This run uses the IHP SG13G2 PDK with a modified .lib file. The gates' delay, capacitance and power values were changed, so the results differ from those of the original IHP SG13G2. The other PDK files (.lef, .gds, wire RC) are unchanged.

### config.mk
export PLATFORM = ihp-sg13g2
export DESIGN_NAME = ps2_mouse_kempston
export DESIGN_NICKNAME = d
export VERILOG_FILES = /design/src/rtl/ps2_mouse_kempston.sv
export SDC_FILE = /design/constraint.sdc
export NUM_CORES = 1
export LEC_CHECK = 0
export ABC_AREA = 1
export BUFFER_PORTS_ARGS = -buffer_cell sg13g2_buf_2
export CORE_UTILIZATION = 63
export CTS_BUF_LIST = sg13g2_buf_16
export DETAILED_ROUTE_END_ITERATION = 10
export LIB_FILES = /design/modified/sg13g2_stdcell_typ_1p20V_25C.lib
export MAX_ROUTING_LAYER = Metal4
export PLACE_DENSITY = 0.87
export SLEW_MARGIN = 20
export SYNTH_ARGS = -nofsm -noshare
export SYNTH_HDL_FRONTEND = slang
export SYNTH_SLANG_ARGS = --single-unit
### constraint.sdc
create_clock -name clk -period 1.7 [get_ports clk]
set_clock_uncertainty 0.1 [all_clocks]
set_input_delay 0.34 -clock clk [delete_from_list [all_inputs] [get_ports clk]]
set_output_delay 0.34 -clock clk [all_outputs]
set_load 0.01 [all_outputs]
### src/rtl/ps2_mouse_kempston.sv
// rtl/ps2_mouse_kempston.sv - PS/2 3-byte mouse packet parser feeding Kempston mouse registers
module ps2_mouse_kempston #(
  parameter int TIMEOUT_CYCLES = 2800000,
  parameter int SHIFT          = 0
) (
  input  logic       clk,
  input  logic       rst_n,
  input  logic       enable,
  input  logic       mouse_strobe,
  input  logic [7:0] mouse_data,
  output logic [7:0] kmouse_x,
  output logic [7:0] kmouse_y,
  output logic [7:0] kmouse_buttons,
  output logic       packet_valid,
  output logic       sync_error
);

  localparam logic [1:0] WAIT_B0 = 2'd0;
  localparam logic [1:0] WAIT_B1 = 2'd1;
  localparam logic [1:0] WAIT_B2 = 2'd2;

  localparam int CW = (TIMEOUT_CYCLES > 2) ? $clog2(TIMEOUT_CYCLES) : 1;
  localparam logic [CW-1:0] TO_LAST = CW'(TIMEOUT_CYCLES - 1);

  logic [1:0]    r_state;
  logic [CW-1:0] r_cnt;
  logic [2:0]    r_btn;     // b0[2:0]: middle, right, left
  logic          r_sx;      // b0[4]: X sign
  logic          r_sy;      // b0[5]: Y sign
  logic          r_ovx;     // b0[6]: X overflow
  logic          r_ovy;     // b0[7]: Y overflow
  logic [7:0]    r_b1;
  logic [7:0]    r_x;
  logic [7:0]    r_y;
  logic [7:0]    r_buttons;
  logic          r_pv;
  logic          r_se;
  logic [7:0]    w_dx;
  logic [7:0]    w_dy;

  // 9-bit sign/magnitude pair -> clamped to 8-bit signed range, then scaled down
  function automatic logic [7:0] clamp_shift(input logic sgn, input logic [7:0] mag);
    logic signed [7:0] c;
    if (sgn != mag[7]) c = sgn ? 8'sh80 : 8'sh7F;
    else               c = $signed(mag);
    return c >>> SHIFT;
  endfunction

  // Y delta uses the live third byte so the update lands on the b2 strobe edge
  assign w_dx = clamp_shift(r_sx, r_b1);
  assign w_dy = clamp_shift(r_sy, mouse_data);

  // Packet framing, inter-byte timeout and register accumulation
  always_ff @(posedge clk or negedge rst_n) begin
    if (!rst_n) begin
      r_state   <= WAIT_B0;
      r_cnt     <= '0;
      r_btn     <= '0;
      r_sx      <= 1'b0;
      r_sy      <= 1'b0;
      r_ovx     <= 1'b0;
      r_ovy     <= 1'b0;
      r_b1      <= 8'h00;
      r_x       <= 8'h00;
      r_y       <= 8'h00;
      r_buttons <= 8'hFF;
      r_pv      <= 1'b0;
      r_se      <= 1'b0;
    end else begin
      r_pv <= 1'b0;
      r_se <= 1'b0;
      if (!enable) begin
        r_state <= WAIT_B0;
        r_cnt   <= '0;
      end else if (mouse_strobe) begin
        // a strobe always beats a coincident timeout
        r_cnt <= '0;
        case (r_state)
          WAIT_B0: begin
            if (mouse_data[3]) begin
              r_btn   <= mouse_data[2:0];
              r_sx    <= mouse_data[4];
              r_sy    <= mouse_data[5];
              r_ovx   <= mouse_data[6];
              r_ovy   <= mouse_data[7];
              r_state <= WAIT_B1;
            end else begin
              r_se <= 1'b1;
            end
          end
          WAIT_B1: begin
            r_b1    <= mouse_data;
            r_state <= WAIT_B2;
          end
          WAIT_B2: begin
            if (!r_ovx) r_x <= r_x + w_dx;
            if (!r_ovy) r_y <= r_y + w_dy;
            r_buttons <= {5'b11111, ~r_btn[2], ~r_btn[0], ~r_btn[1]};
            r_pv      <= 1'b1;
            r_state   <= WAIT_B0;
          end
          default: r_state <= WAIT_B0;
        endcase
      end else if (r_state != WAIT_B0) begin
        if (r_cnt == TO_LAST) begin
          r_state <= WAIT_B0;
          r_cnt   <= '0;
          r_se    <= 1'b1;
        end else begin
          r_cnt <= r_cnt + 1'b1;
        end
      end
    end
  end

  assign kmouse_x       = r_x;
  assign kmouse_y       = r_y;
  assign kmouse_buttons = r_buttons;
  assign packet_valid   = r_pv;
  assign sync_error     = r_se;

endmodule

### ihp-sg13g2_excerpts/config.mk
# From ihp-sg13g2/config.mk (excerpt)
# A value set with ?= is a default, which the design's own settings replace.
export DONT_USE_CELLS += \
sg13g2_lgcp_1 \
sg13g2_sighold \
sg13g2_slgcp_1 \
sg13g2_dfrbp_2
export CORE_MARGIN ?= 17.5
export PLACE_DENSITY ?= 0.65
export MIN_ROUTING_LAYER    ?= Metal2
export MAX_ROUTING_LAYER    ?= Metal5
### ihp-sg13g2_excerpts/tech.lef
# From ihp-sg13g2/lef/sg13g2_tech.lef (excerpt)
LAYER Metal1
  TYPE ROUTING ;
  DIRECTION HORIZONTAL ;
  PITCH 0.42 ;
  WIDTH 0.16 ;
END Metal1
LAYER Metal2
  TYPE ROUTING ;
  DIRECTION VERTICAL ;
  PITCH 0.48 ;
  WIDTH 0.20 ;
END Metal2
LAYER Metal3
  TYPE ROUTING ;
  DIRECTION HORIZONTAL ;
  PITCH 0.42 ;
  WIDTH 0.20 ;
END Metal3
LAYER Metal4
  TYPE ROUTING ;
  DIRECTION VERTICAL ;
  PITCH 0.48 ;
  WIDTH 0.20 ;
END Metal4
LAYER Metal5
  TYPE ROUTING ;
  DIRECTION HORIZONTAL ;
  PITCH 0.42 ;
  WIDTH 0.20 ;
END Metal5
# From ihp-sg13g2/lef/sg13g2_stdcell.lef (excerpt)
SITE CoreSite
  CLASS CORE ;
  SIZE 0.48 BY 3.78 ;
END CoreSite
### ihp-sg13g2_excerpts/setRC.tcl
# From ihp-sg13g2/setRC.tcl (excerpt)
# kohm/um and pF/um, for estimates until the routed wires are extracted.
set_layer_rc -layer Metal2 -resistance 2.53519E-03 -capacitance 1.69121E-04
set_layer_rc -layer Metal3 -resistance 1.54329E-03 -capacitance 1.82832E-04
set_layer_rc -layer Metal4 -resistance 6.31424E-04 -capacitance 1.66454E-04
set_layer_rc -layer Metal5 -resistance 6.84051E-04 -capacitance 8.57431E-05
set_wire_rc -signal -resistance 2.07259E-03 -capacitance 1.73072E-04
set_wire_rc -clock -resistance 2.48603E-03 -capacitance 1.44812E-04
### ihp-sg13g2_excerpts/modified/cells.lib
/* modified .lib (not the original values) */
/* Excerpt of the modified library that the flow read. Cells: for some kinds of gate, the type with
   the most total area after synthesis of run 1. Some cells of the worst setup path after synthesis
   of run 1 are included. Some of that path's arcs have their delay table, with only the index
   points near the path's slews and loads. Of an arc's conditions, only those that set its delay on
   the path are kept. Further tables are examples, with their first few index points only.
   Everything else is left out. */
/* /design/modified/sg13g2_stdcell_typ_1p20V_25C.lib (modified) */
library (sg13g2_stdcell_typ_1p20V_25C) {
  delay_model : table_lookup;
  capacitive_load_unit (1,pf);
  leakage_power_unit : "1pW";
  time_unit : "1ns";
  voltage_unit : "1V";
  nom_voltage : 1.2;
  power_lut_template (POWER_7x7ds1) {
    variable_1 : input_transition_time;
    variable_2 : total_output_net_capacitance;
  }
  lu_table_template (TIMING_DELAY_7x7ds1) {
    variable_1 : input_net_transition;
    variable_2 : total_output_net_capacitance;
  }
  power_lut_template (passive_POWER_7x1ds1) {
    variable_1 : input_transition_time;
  }
  cell (sg13g2_a21oi_1) {
    area : 9.072;
    cell_leakage_power : 100.74;
    pin (Y) {
      direction : "output";
      function : "!((A1*A2)+B1)";
      max_capacitance : 0.3;
      timing () {
        related_pin : "B1";
        timing_sense : negative_unate;
        timing_type : combinational;
        when : "(A1 * !A2)";
        cell_rise (TIMING_DELAY_7x7ds1) {
          index_1 ("0.0186, 0.0966, 0.174");
          index_2 ("0.001, 0.0234, 0.039");
          values ( \
            "0.0252235, 0.101393, 0.153022", \
            "0.0407403, 0.121478, 0.173249", \
            "0.0501958, 0.140632, 0.192943" \
          );
        }
        cell_fall (TIMING_DELAY_7x7ds1) {
          index_1 ("0.0186, 0.0966, 0.174");
          index_2 ("0.001, 0.0234, 0.039");
          values ( \
            "0.0126888, 0.0423813, 0.0621756", \
            "0.0251076, 0.0686981, 0.0902207", \
            "0.0317162, 0.0883608, 0.113594" \
          );
        }
      }
    }
    pin (A1) {
      direction : "input";
      capacitance : 0.00340573;
      rise_capacitance : 0.00337409;
      fall_capacitance : 0.00343737;
    }
    pin (A2) {
      direction : "input";
      capacitance : 0.00344592;
      rise_capacitance : 0.00349828;
      fall_capacitance : 0.00339357;
    }
    pin (B1) {
      direction : "input";
      capacitance : 0.00325247;
      rise_capacitance : 0.00333214;
      fall_capacitance : 0.0031728;
    }
  }
  cell (sg13g2_and3_1) {
    area : 12.7008;
    cell_leakage_power : 96.7969;
    pin (X) {
      direction : "output";
      function : "(A*B*C)";
      max_capacitance : 0.3;
      timing () {
        related_pin : "A";
        timing_sense : positive_unate;
        timing_type : combinational;
        cell_rise (TIMING_DELAY_7x7ds1) {
          index_1 ("0.0186, 0.0966, 0.174");
          index_2 ("0.001, 0.0234");
          values ( \
            "0.0503442, 0.0926845", \
            "0.068152, 0.110778", \
            "0.0811154, 0.124601" \
          );
        }
      }
    }
    pin (A) {
      direction : "input";
      capacitance : 0.00377822;
      rise_capacitance : 0.00376761;
      fall_capacitance : 0.00378882;
    }
    pin (B) {
      direction : "input";
      capacitance : 0.00374647;
      rise_capacitance : 0.00380923;
      fall_capacitance : 0.00368371;
    }
    pin (C) {
      direction : "input";
      capacitance : 0.0037585;
      rise_capacitance : 0.00383915;
      fall_capacitance : 0.00367784;
    }
  }
  cell (sg13g2_buf_1) {
    area : 7.2576;
    cell_leakage_power : 84.9441;
    pin (X) {
      direction : "output";
      function : "A";
      max_capacitance : 0.3;
      timing () {
        related_pin : "A";
        timing_sense : positive_unate;
        timing_type : combinational;
        cell_rise (TIMING_DELAY_7x7ds1) {
          index_1 ("0.0186, 0.0966, 0.174");
          index_2 ("0.001, 0.0234, 0.039");
          values ( \
            "0.0367787, 0.0853331, 0.117579", \
            "0.061401, 0.110429, 0.142727", \
            "0.0768031, 0.126376, 0.158614" \
          );
        }
      }
    }
    pin (A) {
      direction : "input";
      capacitance : 0.0027387;
      rise_capacitance : 0.0027742;
      fall_capacitance : 0.0027032;
    }
  }
  cell (sg13g2_dfrbpq_1) {
    area : 48.9888;
    cell_leakage_power : 663.671;
    pin (Q) {
      direction : "output";
      function : "IQ";
      max_capacitance : 0.3;
      timing () {
        related_pin : "CLK";
        timing_sense : non_unate;
        timing_type : rising_edge;
        cell_rise (TIMING_DELAY_7x7ds1) {
          index_1 ("0.0186, 0.0966");
          index_2 ("0.001, 0.0234, 0.039");
          values ( \
            "0.107855, 0.152874, 0.182762", \
            "0.133779, 0.179194, 0.209162" \
          );
        }
      }
    }
    pin (CLK) {
      direction : "input";
      capacitance : 0.00354519;
      rise_capacitance : 0.00380077;
      fall_capacitance : 0.00324701;
      internal_power () {
        rise_power (passive_POWER_7x1ds1) {
          index_1 ("0.0186, 0.0966");
          values ( \
            "0.00773276, 0.00746235" \
          );
        }
      }
    }
    pin (D) {
      direction : "input";
      capacitance : 0.00181711;
      rise_capacitance : 0.0018042;
      fall_capacitance : 0.00183004;
    }
    pin (RESET_B) {
      direction : "input";
      capacitance : 0.00651092;
      rise_capacitance : 0.00652364;
      fall_capacitance : 0.00650033;
    }
    ff (IQ,IQN) {
      clear : "RESET_B'";
      clocked_on : "CLK";
      next_state : "D";
    }
  }
  cell (sg13g2_inv_1) {
    area : 5.4432;
    cell_leakage_power : 66.7834;
    pin (Y) {
      direction : "output";
      function : "!(A)";
      max_capacitance : 0.3;
      timing () {
        related_pin : "A";
        timing_sense : negative_unate;
        timing_type : combinational;
        cell_rise (TIMING_DELAY_7x7ds1) {
          index_1 ("0.0186, 0.0966");
          index_2 ("0.001, 0.0234, 0.039");
          values ( \
            "0.0127501, 0.0526361, 0.0794449", \
            "0.0246967, 0.078975, 0.106852" \
          );
        }
        cell_fall (TIMING_DELAY_7x7ds1) {
          index_1 ("0.0186, 0.0966");
          index_2 ("0.001, 0.0234");
          values ( \
            "0.012328, 0.0447319", \
            "0.0246042, 0.073067" \
          );
        }
      }
      internal_power () {
        related_pin : "A";
        rise_power (POWER_7x7ds1) {
          index_1 ("0.0186, 0.0966");
          index_2 ("0.001, 0.0234, 0.039");
          values ( \
            "0.0012147, 0.00156202, 0.00155725", \
            "0.00121434, 0.00136868, 0.00143001" \
          );
        }
      }
    }
    pin (A) {
      direction : "input";
      capacitance : 0.00381371;
      rise_capacitance : 0.00388254;
      fall_capacitance : 0.00374489;
    }
  }
  cell (sg13g2_nand2_1) {
    area : 7.2576;
    cell_leakage_power : 95.8698;
    pin (Y) {
      direction : "output";
      function : "!(A*B)";
      max_capacitance : 0.3;
      timing () {
        related_pin : "A";
        timing_sense : negative_unate;
        timing_type : combinational;
        cell_rise (TIMING_DELAY_7x7ds1) {
          index_1 ("0.0186, 0.0966, 0.174");
          index_2 ("0.001, 0.0234, 0.039");
          values ( \
            "0.0143123, 0.054722, 0.0819605", \
            "0.0275345, 0.0815932, 0.109803", \
            "0.034133, 0.102884, 0.134463" \
          );
        }
        cell_fall (TIMING_DELAY_7x7ds1) {
          index_1 ("0.0186, 0.0966");
          index_2 ("0.001, 0.0234");
          values ( \
            "0.0189941, 0.0782095", \
            "0.0333467, 0.104327" \
          );
        }
      }
      internal_power () {
        related_pin : "B";
        rise_power (POWER_7x7ds1) {
          index_1 ("0.0186, 0.0966");
          index_2 ("0.001, 0.0234, 0.039");
          values ( \
            "0.00138107, 0.00148553, 0.00146805", \
            "0.00127306, 0.00138915, 0.00139283" \
          );
        }
      }
    }
    pin (A) {
      direction : "input";
      capacitance : 0.0031168;
      rise_capacitance : 0.00316185;
      fall_capacitance : 0.00307176;
    }
    pin (B) {
      direction : "input";
      capacitance : 0.00321637;
      rise_capacitance : 0.00334371;
      fall_capacitance : 0.00308902;
    }
  }
  cell (sg13g2_nor2_1) {
    area : 7.2576;
    cell_leakage_power : 100.337;
    pin (Y) {
      direction : "output";
      function : "!(A+B)";
      max_capacitance : 0.3;
      timing () {
        related_pin : "A";
        timing_sense : negative_unate;
        timing_type : combinational;
        cell_rise (TIMING_DELAY_7x7ds1) {
          index_1 ("0.0186, 0.0966, 0.174");
          index_2 ("0.001, 0.0234");
          values ( \
            "0.0377531, 0.155625", \
            "0.0590495, 0.183636", \
            "0.0706212, 0.208076" \
          );
        }
      }
    }
    pin (A) {
      direction : "input";
      capacitance : 0.00419614;
      rise_capacitance : 0.00415681;
      fall_capacitance : 0.00423547;
    }
    pin (B) {
      direction : "input";
      capacitance : 0.0040283;
      rise_capacitance : 0.00413002;
      fall_capacitance : 0.00392657;
    }
  }
  cell (sg13g2_o21ai_1) {
    area : 9.072;
    cell_leakage_power : 138.038;
    pin (Y) {
      direction : "output";
      function : "!((A1+A2)*B1)";
      max_capacitance : 0.3;
      timing () {
        related_pin : "A1";
        timing_sense : negative_unate;
        timing_type : combinational;
        cell_rise (TIMING_DELAY_7x7ds1) {
          index_1 ("0.0186, 0.0966, 0.174");
          index_2 ("0.001, 0.0234");
          values ( \
            "0.0554784, 0.18561", \
            "0.0791391, 0.212507", \
            "0.0945237, 0.235525" \
          );
        }
      }
    }
    pin (A1) {
      direction : "input";
      capacitance : 0.00407958;
      rise_capacitance : 0.00419166;
      fall_capacitance : 0.00396749;
    }
    pin (A2) {
      direction : "input";
      capacitance : 0.00404213;
      rise_capacitance : 0.00426832;
      fall_capacitance : 0.00381593;
    }
    pin (B1) {
      direction : "input";
      capacitance : 0.00388365;
      rise_capacitance : 0.00399254;
      fall_capacitance : 0.00377476;
    }
  }
  cell (sg13g2_tiehi) {
    area : 7.2576;
    cell_leakage_power : 69.0987;
    pin (L_HI) {
      direction : "output";
      function : "1";
    }
  }
  cell (sg13g2_xnor2_1) {
    area : 14.5152;
    cell_leakage_power : 165.552;
    pin (Y) {
      direction : "output";
      function : "!(A^B)";
      max_capacitance : 0.3;
      timing () {
        related_pin : "A";
        timing_sense : non_unate;
        timing_type : combinational;
        cell_rise (TIMING_DELAY_7x7ds1) {
          index_1 ("0.0186, 0.0966");
          index_2 ("0.001, 0.0234, 0.039");
          values ( \
            "0.0304618, 0.104392, 0.154754", \
            "0.0458852, 0.122406, 0.172972" \
          );
        }
      }
    }
    pin (A) {
      direction : "input";
      capacitance : 0.00758942;
      rise_capacitance : 0.00763422;
      fall_capacitance : 0.00754461;
    }
    pin (B) {
      direction : "input";
      capacitance : 0.00686922;
      rise_capacitance : 0.00689797;
      fall_capacitance : 0.00684046;
    }
  }
}
Results with the modified .lib:
# Cells and area after synthesis of run 1, for the excerpt's cell types
[synth_cell_usage]
columns = ["lib_cell", "count", "area_um2"]
rows = [
  ["dfrbpq_1", 60, 2939.3],
  ["nand2_1", 94, 682.2],
  ["inv_1", 76, 413.7],
  ["o21ai_1", 38, 344.7],
  ["xnor2_1", 22, 319.3],
  ["a21oi_1", 29, 263.1],
  ["nor2_1", 19, 137.9],
  ["buf_1", 12, 87.1],
  ["and3_1", 1, 12.7],
  ["tiehi", 1, 7.3],
  ["types not in the excerpt (11)", 68, 702.2],
  ["total", 420, 5909.5],
]

# Slew, load and delay along the worst setup path after synthesis of run 1
# Ideal clock, no wire load.
[synth_launch]
kind = "input port to flip-flop"
input_arrival_ns = 0.3400
[synth_path_arcs]
columns = ["lib_cell", "arc", "edges", "input_transition_ns", "fanout", "load_pF", "cell_delay_ns"]
rows = [
  ["inv_1", "A->Y", "fall->rise", 0.0000, 3, 0.0116, 0.0271],
  ["nand2_1", "A->Y", "rise->fall", 0.0316, 4, 0.0131, 0.0543],
  ["inv_1", "A->Y", "fall->rise", 0.0548, 6, 0.0200, 0.0578],
  ["a21oi_1", "B1->Y", "rise->fall", 0.0572, 1, 0.0031, 0.0222],
  ["nand2_1", "A->Y", "fall->rise", 0.0275, 2, 0.0072, 0.0275],
  ["inv_1", "A->Y", "rise->fall", 0.0300, 1, 0.0032, 0.0175],
  ["a21oi_1", "B1->Y", "fall->rise", 0.0116, 2, 0.0109, 0.0574],
  ["inv_1", "A->Y", "rise->fall", 0.0667, 1, 0.0031, 0.0238],
  ["nand2_1", "A->Y", "fall->rise", 0.0157, 1, 0.0032, 0.0177],
  ["nand2_1", "A->Y", "rise->fall", 0.0204, 2, 0.0099, 0.0430],
  ["nand2_1", "A->Y", "fall->rise", 0.0424, 1, 0.0032, 0.0226],
  ["nand2_1", "A->Y", "rise->fall", 0.0204, 2, 0.0099, 0.0430],
  ["nand2_1", "A->Y", "fall->rise", 0.0424, 1, 0.0032, 0.0226],
  ["nand2_1", "A->Y", "rise->fall", 0.0204, 2, 0.0099, 0.0430],
  ["nand2_1", "A->Y", "fall->rise", 0.0424, 1, 0.0032, 0.0226],
  ["nand2_1", "A->Y", "rise->fall", 0.0204, 2, 0.0099, 0.0430],
  ["nand2_1", "A->Y", "fall->rise", 0.0424, 2, 0.0063, 0.0289],
  ["nand2_1", "A->Y", "rise->fall", 0.0280, 1, 0.0031, 0.0263],
  ["nand2_1", "A->Y", "fall->rise", 0.0201, 1, 0.0032, 0.0185],
  ["nand3_1", "A->Y", "rise->fall", 0.0159, 1, 0.0031, 0.0350],
  ["nand2_1", "A->Y", "fall->rise", 0.0361, 1, 0.0018, 0.0188],
]
[synth_capture]
arrival_ns = 1.0128
t_required_ns = 1.5217
path_slack_ns = 0.5089

Results with the modified .lib:
==> impl_metrics.ini, run 1 <==
[critical_path]
cp_slowest_cell = inv_1
rr_endpoint = r_cnt[18]
start_kind = input pin
slowest_delay_ns = 0.08
timing.rr.start = r_cnt[0]
worstRegToRegCells = 12
required_ns = 1.68
critPathMostFrequentCell = nand2_1
regToRegSetupSlack_ns = 0.48
cp-end-kind = register
critical_path.top_delay_family = simple AND/OR/NAND/NOR gates
crit_fanout = 6
crit_chain = buf_2, inv_1, nand2_1, inv_1, a21oi_1, nand2_1, inv_1, a21oi_1, inv_1, nand2_1, nand2_1, nand2_1, nand2_1, nand2_1, nand2_1, nand2_1, nand2_1, nand2_1, nand3_1, nand3_1, nand2_1
crit_type = in -> reg
path_buf_inv = 5
arrival_ns = 1.20

[run_status]
outcome = finished with violations
violations = fanout limit

[die]
die_h_um = 131.9
die_w_um = 131.9
taps = 0
initial_core_util = 0.6482
die_area_um2 = 17380
rows = 25
core_um2 = 9117
ios = 38

[clocking]
root_buffer = buf_16
cts_tree = built
clk_latency_ns = 0.17
postCtsSetupRepairBufs = 0
cts.sinks = 60
ctsHoldBuffers = 0
max-clock-path-buffers = 2
cts_resized = 0
h-tree-depth = 4
clk_pin_slew_ns = 0.02
numCtsBuffers = 17

[min_path]
min_to = r_cnt[5]
min_path_type = reg -> reg
whs_path_depth = 2
hold_start = r_cnt[5]

[route]
wl_um = 10170
vias = 2796
wl_per_cell_um = 20.96
ant_nets = 0
drc = 0
dr.first_iter.drc_count = 215
dr.pass1.iters = 4
vias_per_cell = 5.765

[flow_run]
drv_cap = 0

[sta]
timing.final.crit_period_ns = 1.226
finalMaxSlewViolations = 0
rsz0062_at_grt = no
fin_crit_sh = 0.7211
drv_fanout = 1
final-setup-viol-count = 0
fin_setup_tns_ns = 0
finalHoldViolations = 0
max-slew-margin-rel = 0.8869
tightest_slew_ns = 0.2836
fmax_mhz = 815.8

[power]
p_per_area_nw_per_um2 = 610.7
ir_drop_v = 0.003557
p_leak_nw = 202.6

[placement]
dp.cells = 464
place_congestion = 0.6120
portBuffers = 32
dp_hpwl_um = 7244

[global_route]
grt_pass1_wl_um = 16800
grt_max_degree = 17
antenna_found_initial = 0
grt-ovfl-total = 0
grt_use_total = 0.1190
grt_pass1_vias = 2820

[yosys]
synth-seq-cells = 60
synth_area_leaders = dfrbpq_1 50%, nand2_1 12%, inv_1 7.0%
yosys_most_used_dff = dfrbpq_1
syn_inst = 420
synth_area_per_cell_um2 = 14.07
synth-seq-area-share = 0.4974
synth_common_cells = 94 x nand2_1, 76 x inv_1, 60 x dfrbpq_1
synth_top_area_frac = 0.4974
synth_cell_types = 21
synth_warnings = 1
synth_top_area_cell = dfrbpq_1
synth_most_common_cell = nand2_1
syn_area_um2 = 5910

[finish]
final_nets = 495
area_delta_synth_final_pct = 19.80
diodes = 0
layout.cells.non_filler = 485
layout-drive-gt1-share = 0.1093
==> cell families after synthesis <==
kind of cell | share of synthesized area
flip-flops | 0.4974
AO/OA/AOI/OAI | 0.1053
AND/OR/NAND/NOR | 0.2352
other | 0.001228
buffers and inverters | 0.08720
XOR/XNOR | 0.07369
==> layer usage <==
layer	up-vias	routed length, µm	global-route usage
Metal3	88	4238	0.1315
Metal5	-	0	-
Metal2	1220	5472	0.2179
Metal4	0	455	0.003253
Metal1	1488	-	-
==> per-stage QoR <==
step	hold slack, ns	power [W]	setup slack [ns]	utilization	cell area (µm²)
global placement	0.08790	0.002782	0.4118	0.6896	6287
global route	0.1037	0.004551	0.3685	0.7765	7080
detailed placement	0.09427	0.002829	0.3559	0.6896	6287
floorplan	0.08242	0.002529	0.5089	-	5939
CTS	0.09744	0.004344	0.5005	0.7765	7080
finish	0.09564	0.004324	0.4742	0.7765	7080
==> state kept, by name, summed over array words and instances (netlist names) <==
name / cells
r_cnt: 22
kmouse_x: 8
kmouse_y: 8
r_b1: 8
kmouse_buttons: 3
r_btn: 3
r_state: 2
packet_valid: 1
r_ovx: 1
r_ovy: 1
r_sx: 1
r_sy: 1
sync_error: 1
==> report_power, final <==
| group | internal (W) | switching [W] | total [W] |
|---|---|---|---|
| Clock | 0.000857 | 0.000613 | 0.00147 |
| Sequential | 0.00164 | 0.000195 | 0.00184 |
| Combinational | 0.000359 | 0.000657 | 0.00102 |
==> worst max path at each step <==
| stage | from | endpoint | cells after the start |
|---|---|---|---|
| 2_1_floorplan | mouse_data[7] | kmouse_y[7] | 21 |
| 3_3_place_gp | mouse_data[7] | kmouse_y[7] | 22 |
| 3_5_place_dp | mouse_data[7] | kmouse_y[7] | 22 |
| 4_1_cts | r_cnt[0] | r_cnt[18] | 12 |
| 5_1_grt | r_cnt[0] | r_cnt[16] | 13 |
| 6_report | mouse_data[7] | kmouse_y[7] | 21 |
==> layout by cell type, fill, tap and decap left out, types with 2 or more instances in the layout <==
cell type,synthesis,layout
buf_16,0,17
dfrbpq_1,60,60
nor2_1,19,19
buf_1,12,20
nand3b_1,3,3
xnor2_1,22,22
nand2_1,94,94
tiehi,1,5
buf_2,0,32
nor4_1,2,2
xor2_1,8,8
o21ai_1,38,38
inv_1,76,80
nand2b_1,11,11
inv_2,2,2
nand4_1,9,9
a21oi_1,29,29
nand3_1,29,29
==> worst reg2reg max path, stage by stage, from the launching register on <==
cell	delay (ns)
dfrbpq_1	0.13
nand3_1	0.09
nand3b_1	0.10
inv_2	0.04
nand2_2	0.04
inv_2	0.03
nand4_1	0.09
inv_1	0.05
nand4_1	0.14
inv_1	0.06
nand3_1	0.11
o21ai_1	0.11
and3_1	0.07
==> area by class of cell <==
class                      instances  area (µm²)
fill                             374        2038
sequential                        60        2939
timing repair buffer              52       435.5
tie                                5       36.29
multi-input combinational        269        2448
inverter                          78       428.2
clock buffer                      17       771.1
clock inverter                     4       21.77
No activity file was read; power rests on OpenSTA's default activity.
==> run 2: changes to the inputs <==
ABC_AREA = 0   (was 1)
CORE_UTILIZATION = 53   (was 63)
PLACE_DENSITY = 0.77   (was 0.87)
clock period = 1.1 ns   (was 1.7 ns; I/O delays follow)
Results with the modified .lib:
==> run 2 against run 1 <==
- the flow still finishes with violations (fanout limit)
- non-clock buffer count is 76 higher
- synthesized area is 7.2% higher
- synthesized cell count is 6.7% lower
- critical endpoint is now kmouse_y[6]
- largest cell class is now multi-input combinational cells
- power is 52% higher
- utilization is 6.9 points lower
- flip-flop and latch count stayed put
- clock power is 56% higher
- final cell count is 9.7% higher
- wire length is 17% higher
- sequential share of layout area is 5.3 points lower
- register-to-register slack worse by 0.48 ns
- largest power group unchanged
- first-iteration DRC count is 8.4% higher
==> impl_metrics.ini, run 2 <==
[placement]
place_congestion = 0.6178
portBuffers = 32
dp_hpwl_um = 8636

[critical_path]
critPathMostFrequentCell = o21ai_1
cp-endpoint = kmouse_y[6]
timing.rr.start = kmouse_y[1]
crit_fanout = 4
critical_path.top_delay_family = compound AO/OA/AOI/OAI gates
required_ns = 1.08
worstRegToRegCells = 9
rr_endpoint = kmouse_y[6]
crit_cells = 9
start_kind = register
crit_type = reg -> reg
arrival_ns = 1.08
regToRegSetupSlack_ns = 0.0007
slowest_delay_ns = 0.16
crit_path_start = kmouse_y[1]
cp_slowest_cell = a221oi_1
cp-end-kind = register
path_buf_inv = 1
crit_chain = or2_1, a221oi_1, o21ai_1, nand3_1, a21oi_2, buf_1, o21ai_1, mux2_1, xnor2_1

[yosys]
synth_area_leaders = dfrbpq_1 46%, nand2_1 5.2%, o21ai_1 4.6%
synth_area_per_cell_um2 = 16.15
synth_most_common_cell = dfrbpq_1
yosys.area_share.xor_xnor = 0.08252
synth-simple-area-share = 0.2610
synth_cell_types = 38
synth_top_area_frac = 0.4642
synth_common_cells = 60 x dfrbpq_1, 45 x nand2_1, 34 x nor2_1
synth-seq-cells = 60
synth_top_area_cell = dfrbpq_1
synth_compound_area_frac = 0.1077
synth-seq-area-share = 0.4642
synth_warnings = 1
synth_comb_area_leader = simple AND/OR/NAND/NOR gates
syn_area_um2 = 6332
synth_mux_area_frac = 0.04613
syn_inst = 392
yosys_most_used_dff = dfrbpq_1

[clocking]
cts.sinks = 60
max-clock-path-buffers = 2
numCtsBuffers = 17
root_buffer = buf_16
clk_pin_slew_ns = 0.02
h-tree-depth = 4
clk_latency_ns = 0.16
cts_tree = built

[power]
finalPower_w = 0.006552
share_seq_of_total_power = 0.413
p_switching_w = 0.002220
p_sw_frac = 0.3388
power_frac_comb = 0.236
p_leak_nw = 304.6
p_per_area_nw_per_um2 = 803.3
ir_drop_v = 0.01697
power.clock.fraction = 0.351
intPower_w = 0.004332

[global_route]
antenna_found_initial = 0
grt_use_total = 0.1117
grt_pass1_vias = 3247
grt_max_degree = 17
grt_pass1_wl_um = 19500
grt-ovfl-total = 0

[sta]
whs_ns = 0.08314
fin_setup_tns_ns = 0
finalMaxSlewViolations = 0
max-slew-margin-rel = 0.9007
fmax_mhz = 909.7
final-setup-viol-count = 0
finalHoldViolations = 0
timing.final.crit_period_ns = 1.099
rsz0062_at_grt = yes
tightest_slew_ns = 0.2489
drv_fanout = 1
fin_crit_sh = 0.9994

[route]
vias_per_cell = 6.058
dr.pass1.iters = 5
vias = 3223
wl_per_cell_um = 22.30
dr_wl_metal4_um = 571
dr.first_iter.drc_count = 233
ant_nets = 0
wl_metal3_um = 5035
drc = 0
drt-metal2-wl_um = 6257
wl_um = 11870

[finish]
final_nets = 542
largest_reg_flops = 22
area_delta_synth_final_pct = 28.80
diodes = 0
regMostFlops = r_cnt
layout-drive-gt1-share = 0.1936
final_common_cell = buf_1
layout_common_cells = 78 x buf_1, 52 x dfrbpq_1, 46 x buf_2

[run_status]
outcome = finished with violations
violations = fanout limit

[die]
rows = 28
initial_core_util = 0.5491
die_area_um2 = 20820
taps = 0
die_h_um = 144.3
die_w_um = 144.3
ios = 38
core_um2 = 11530

[min_path]
min_path_type = reg -> reg
hold_start = kmouse_x[7]

[flow_run]
drv_cap = 0
-- run 2: changes by cell type after synthesis, sizes merged, moves of 8 or more --
cell,delta
a21o,+8
a21oi,-10
inv,-61
mux2,+16
nand2,-49
nand3,-10
nor2,+17
nor2b,+12
or2,+8
xor2,+11
-- run 2: area by class of cell --
class | instances | area, µm²
Fill cell | 520 | 3377
Sequential cell | 60 | 2954
Multi-Input combinational cell | 301 | 3224
Timing Repair Buffer | 128 | 1041
Tie cell | 5 | 36.29
Inverter | 17 | 107.1
Clock inverter | 4 | 21.77
Clock buffer | 17 | 771.1
-- run 2: logic make-up after synthesis --
kind of cell	Yosys count
AO/OA/AOI/OAI	68
flip-flops	60
AND/OR/NAND/NOR	181
multiplexers	16
other	1
XOR/XNOR	36
buffers and inverters	30
-- run 2: worst min-delay path by stage --
stage | slack [ns] | to | cells past startpoint
after floorplan | 0.09 | kmouse_buttons[0] | 2
after global placement | 0.08 | kmouse_x[7] | 1
after detailed placement | 0.08 | kmouse_x[7] | 1
after CTS | 0.07 | r_b1[4] | 2
after global routing | 0.08 | r_sx | 2
final | 0.08 | kmouse_x[7] | 1
-- run 2: worst reg2reg max path, stage delays in order, from the launching register on --
cell and delay (ns):
dfrbpq_2 0.14, or2_1 0.12, a221oi_1 0.16, o21ai_1 0.10, nand3_1 0.05, a21oi_2 0.04, buf_1 0.05, o21ai_1 0.11
mux2_1 0.11, xnor2_1 0.04
-- run 2: layer usage --
metal / global-route usage / share of wire / vias to the layer above
Metal1: - / - / 1667
Metal2: 0.2092 / 0.53 / 1444
Metal3: 0.1204 / 0.42 / 112
Metal4: 0.002629 / 0.048 / 0
Metal5: - / 0 / -
-- run 2: power groups by stage --
| stage | clock (W) | combinational [W] | sequential (W) |
|---|---|---|---|
| 2_1_floorplan | 0 | 0.000901 | 0.00270 |
| 3_3_place_gp | 0 | 0.00137 | 0.00269 |
| 3_5_place_dp | 0 | 0.00142 | 0.00270 |
| 4_1_cts | 0.00233 | 0.00144 | 0.00269 |
| 5_1_grt | 0.00242 | 0.00173 | 0.00276 |
| 6_report | 0.00230 | 0.00155 | 0.00271 |
-- run 2: through the flow --
| step | area (µm²) | utilization | cells | worst slack [ns] |
|---|---|---|---|---|
| final | 8156 | 0.7072 | 532 | 0.0006819 |
| after global routing | 8156 | 0.7072 | 532 | -0.03216 |
| after CTS | 7945 | 0.6890 | 514 | 0.002766 |
| after detailed placement | 7125 | 0.6178 | 493 | -0.08717 |
| after global placement | 7125 | 0.6178 | 493 | -0.03920 |
| after floorplan | 6361 | - | 396 | 0.03184 |
-- run 2: what timing repair did --
| action | CTS | global route |
|---|---|---|
| pin swaps | 1 | 24 |
| endpoints found under the hold margin | 0 | 0 |
| setup endpoints to repair | 1 | 14 |
| resized for setup | 3 | 22 |
| setup buffers | 0 | 18 |
| hold buffers | 0 | 0 |
==> run 3: changes to the inputs <==
ABC_CLOCK_PERIOD_IN_PS = 1400   (was unset)
CORE_UTILIZATION = 64   (was 53)
PLACE_DENSITY = 0.88   (was 0.77)
SLEW_MARGIN = unset   (was 20)
clock period = 1.4 ns   (was 1.1 ns; I/O delays follow)
Results with the modified .lib:
==> run 3 against run 2 <==
- the run still ends with fanout limit unresolved
- fmax decreased by 11%
- non-clock buffer count fell by 68
- die area down 13%
- setup slack better by 0.17 ns
- highest routed layer unchanged
- worst hold slack worse by 0.00092 ns
- combinational power fell by 32%
- critical path type unchanged
- sequential power decreased by 21%
- final area fell by 7.7%
- largest power group unchanged
- sequential share of layout area rose by 2.8 points
==> impl_metrics.ini, run 3 (synthesis results as in run 2) <==
[run_status]
outcome = finished with violations
violations = fanout limit

[sta]
finalHoldViolations = 0
finalMaxSlewViolations = 0
final-setup-viol-count = 0
max-slew-margin-rel = 0.8814
rsz0062_at_grt = no
fin_crit_sh = 0.8797
fin_setup_tns_ns = 0
timing.final.crit_period_ns = 1.232
tightest_slew_ns = 0.2974
drv_fanout = 1
fmax_mhz = 812.0

[route]
drc = 0
ant_nets = 0
dr.first_iter.drc_count = 250
dr.pass1.iters = 4
vias = 3103
wl_um = 11920
vias_per_cell = 6.688
wl_per_cell_um = 25.68

[finish]
layout-drive-gt1-share = 0.1444
regMostFlops = r_cnt
largest_reg_flops = 22
diodes = 0
final_common_cell = dfrbpq_1
layout_common_cells = 60 x dfrbpq_1, 45 x nand2_1, 34 x nor2_1, 34 x buf_2, 32 x o21ai_1
final_nets = 474
fillers = 326
area_delta_synth_final_pct = 18.88

[critical_path]
arrival_ns = 1.20
cp-end-kind = register
required_ns = 1.37
crit_fanout = 6
crit_type = reg -> reg
start_kind = register

[die]
core_um2 = 9344
rows = 25
die_h_um = 134.5
ios = 38
die_area_um2 = 18080
die_w_um = 134.5
initial_core_util = 0.6777
taps = 0

[power]
p_sw_frac = 0.3344
p_leak_nw = 196.3
ir_drop_v = 0.004422
intPower_w = 0.003309
p_per_area_nw_per_um2 = 660.4
power.clock.fraction = 0.356
p_switching_w = 0.001662
share_seq_of_total_power = 0.432
power_frac_comb = 0.212
finalPower_w = 0.004972

[clocking]
root_buffer = buf_16
h-tree-depth = 4
max-clock-path-buffers = 2
cts_resized = 0
clk_pin_slew_ns = 0.02
numCtsBuffers = 17
ctsHoldBuffers = 0
cts_tree = built
postCtsSetupRepairBufs = 0
clk_latency_ns = 0.16
cts.sinks = 60

[placement]
dp_hpwl_um = 8344
portBuffers = 32
place_congestion = 0.6150

[min_path]
min_path_type = reg -> reg

[global_route]
grt_pass1_wl_um = 19140
grt-ovfl-total = 0
grt_max_degree = 17
grt_pass1_vias = 3071
grt_use_total = 0.1310
antenna_found_initial = 0

[flow_run]
drv_cap = 0
==> run 3: changes by cell type in the layout (fill, tap and decap cells not counted), sizes merged <==
cell,delta
buf,-68
==> run 3: cell type report <==
type / count / area [µm²] / area share
clock inverters: 4 / 21.77 / 0.002892
clock buffers: 17 / 771.1 / 0.1024
inverters: 17 / 105.2 / 0.01398
multi-input cells: 301 / 3150 / 0.4184
tie cells: 5 / 36.29 / 0.004820
repair buffers: 60 / 504.4 / 0.06700
flip-flops and latches: 60 / 2939 / 0.3905
==> run 3: worst max-delay path: stages, from the launching register on <==
cell      delay [ns]
dfrbpq_1        0.16
nand4_1         0.18
nor3_1          0.20
and4_2          0.16
nand4_1         0.12
nor3_2          0.10
xnor2_1         0.06
nor2_1          0.06
==> run 3: final timing paths <==
path,cells past startpoint,endpoint,startpoint,slack (ns)
worst max-delay path,7,r_cnt[16],r_cnt[3],0.17
worst min-delay path,1,kmouse_x[7],kmouse_x[7],0.08
min in group asynchronous,1,kmouse_y[3],rst_n,0.15
max in group asynchronous,3,r_sx,rst_n,0.67
worst min register to register,1,kmouse_x[7],kmouse_x[7],0.08
worst max register to register,7,r_cnt[16],r_cnt[3],0.17
==> run 3: power groups by stage <==
| stage | Clock (W) | Sequential [W] | Combinational (W) |
|---|---|---|---|
| final | 0.00177 | 0.00215 | 0.00105 |
| after global routing | 0.00186 | 0.00218 | 0.00116 |
| after CTS | 0.00179 | 0.00214 | 0.00105 |
| after detailed placement | 0 | 0.00215 | 0.00102 |
| after global placement | 0 | 0.00213 | 0.000969 |
| after floorplan | 0 | 0.00212 | 0.000708 |
==> run 3: metal layers <==
metal | up-vias | wire length (µm) | global-route usage
Metal2 | 1446 | 6463 | 0.2537
Metal5 | - | 0 | -
Metal3 | 120 | 4845 | 0.1350
Metal1 | 1537 | - | -
Metal4 | 0 | 607 | 0.003129
==> run 3: per-stage QoR <==
step | util | cell area, µm² | cells | worst slack (ns) | hold WS, ns
2_1_floorplan | - | 6361 | 396 | 0.2718 | 0.08600
3_3_place_gp | 0.7208 | 6735 | 443 | 0.1332 | 0.07898
3_5_place_dp | 0.7208 | 6735 | 443 | 0.07878 | 0.08059
4_1_cts | 0.8056 | 7528 | 464 | 0.1587 | 0.08471
5_1_grt | 0.8056 | 7528 | 464 | 0.06942 | 0.09522
6_report | 0.8056 | 7528 | 464 | 0.1685 | 0.08222
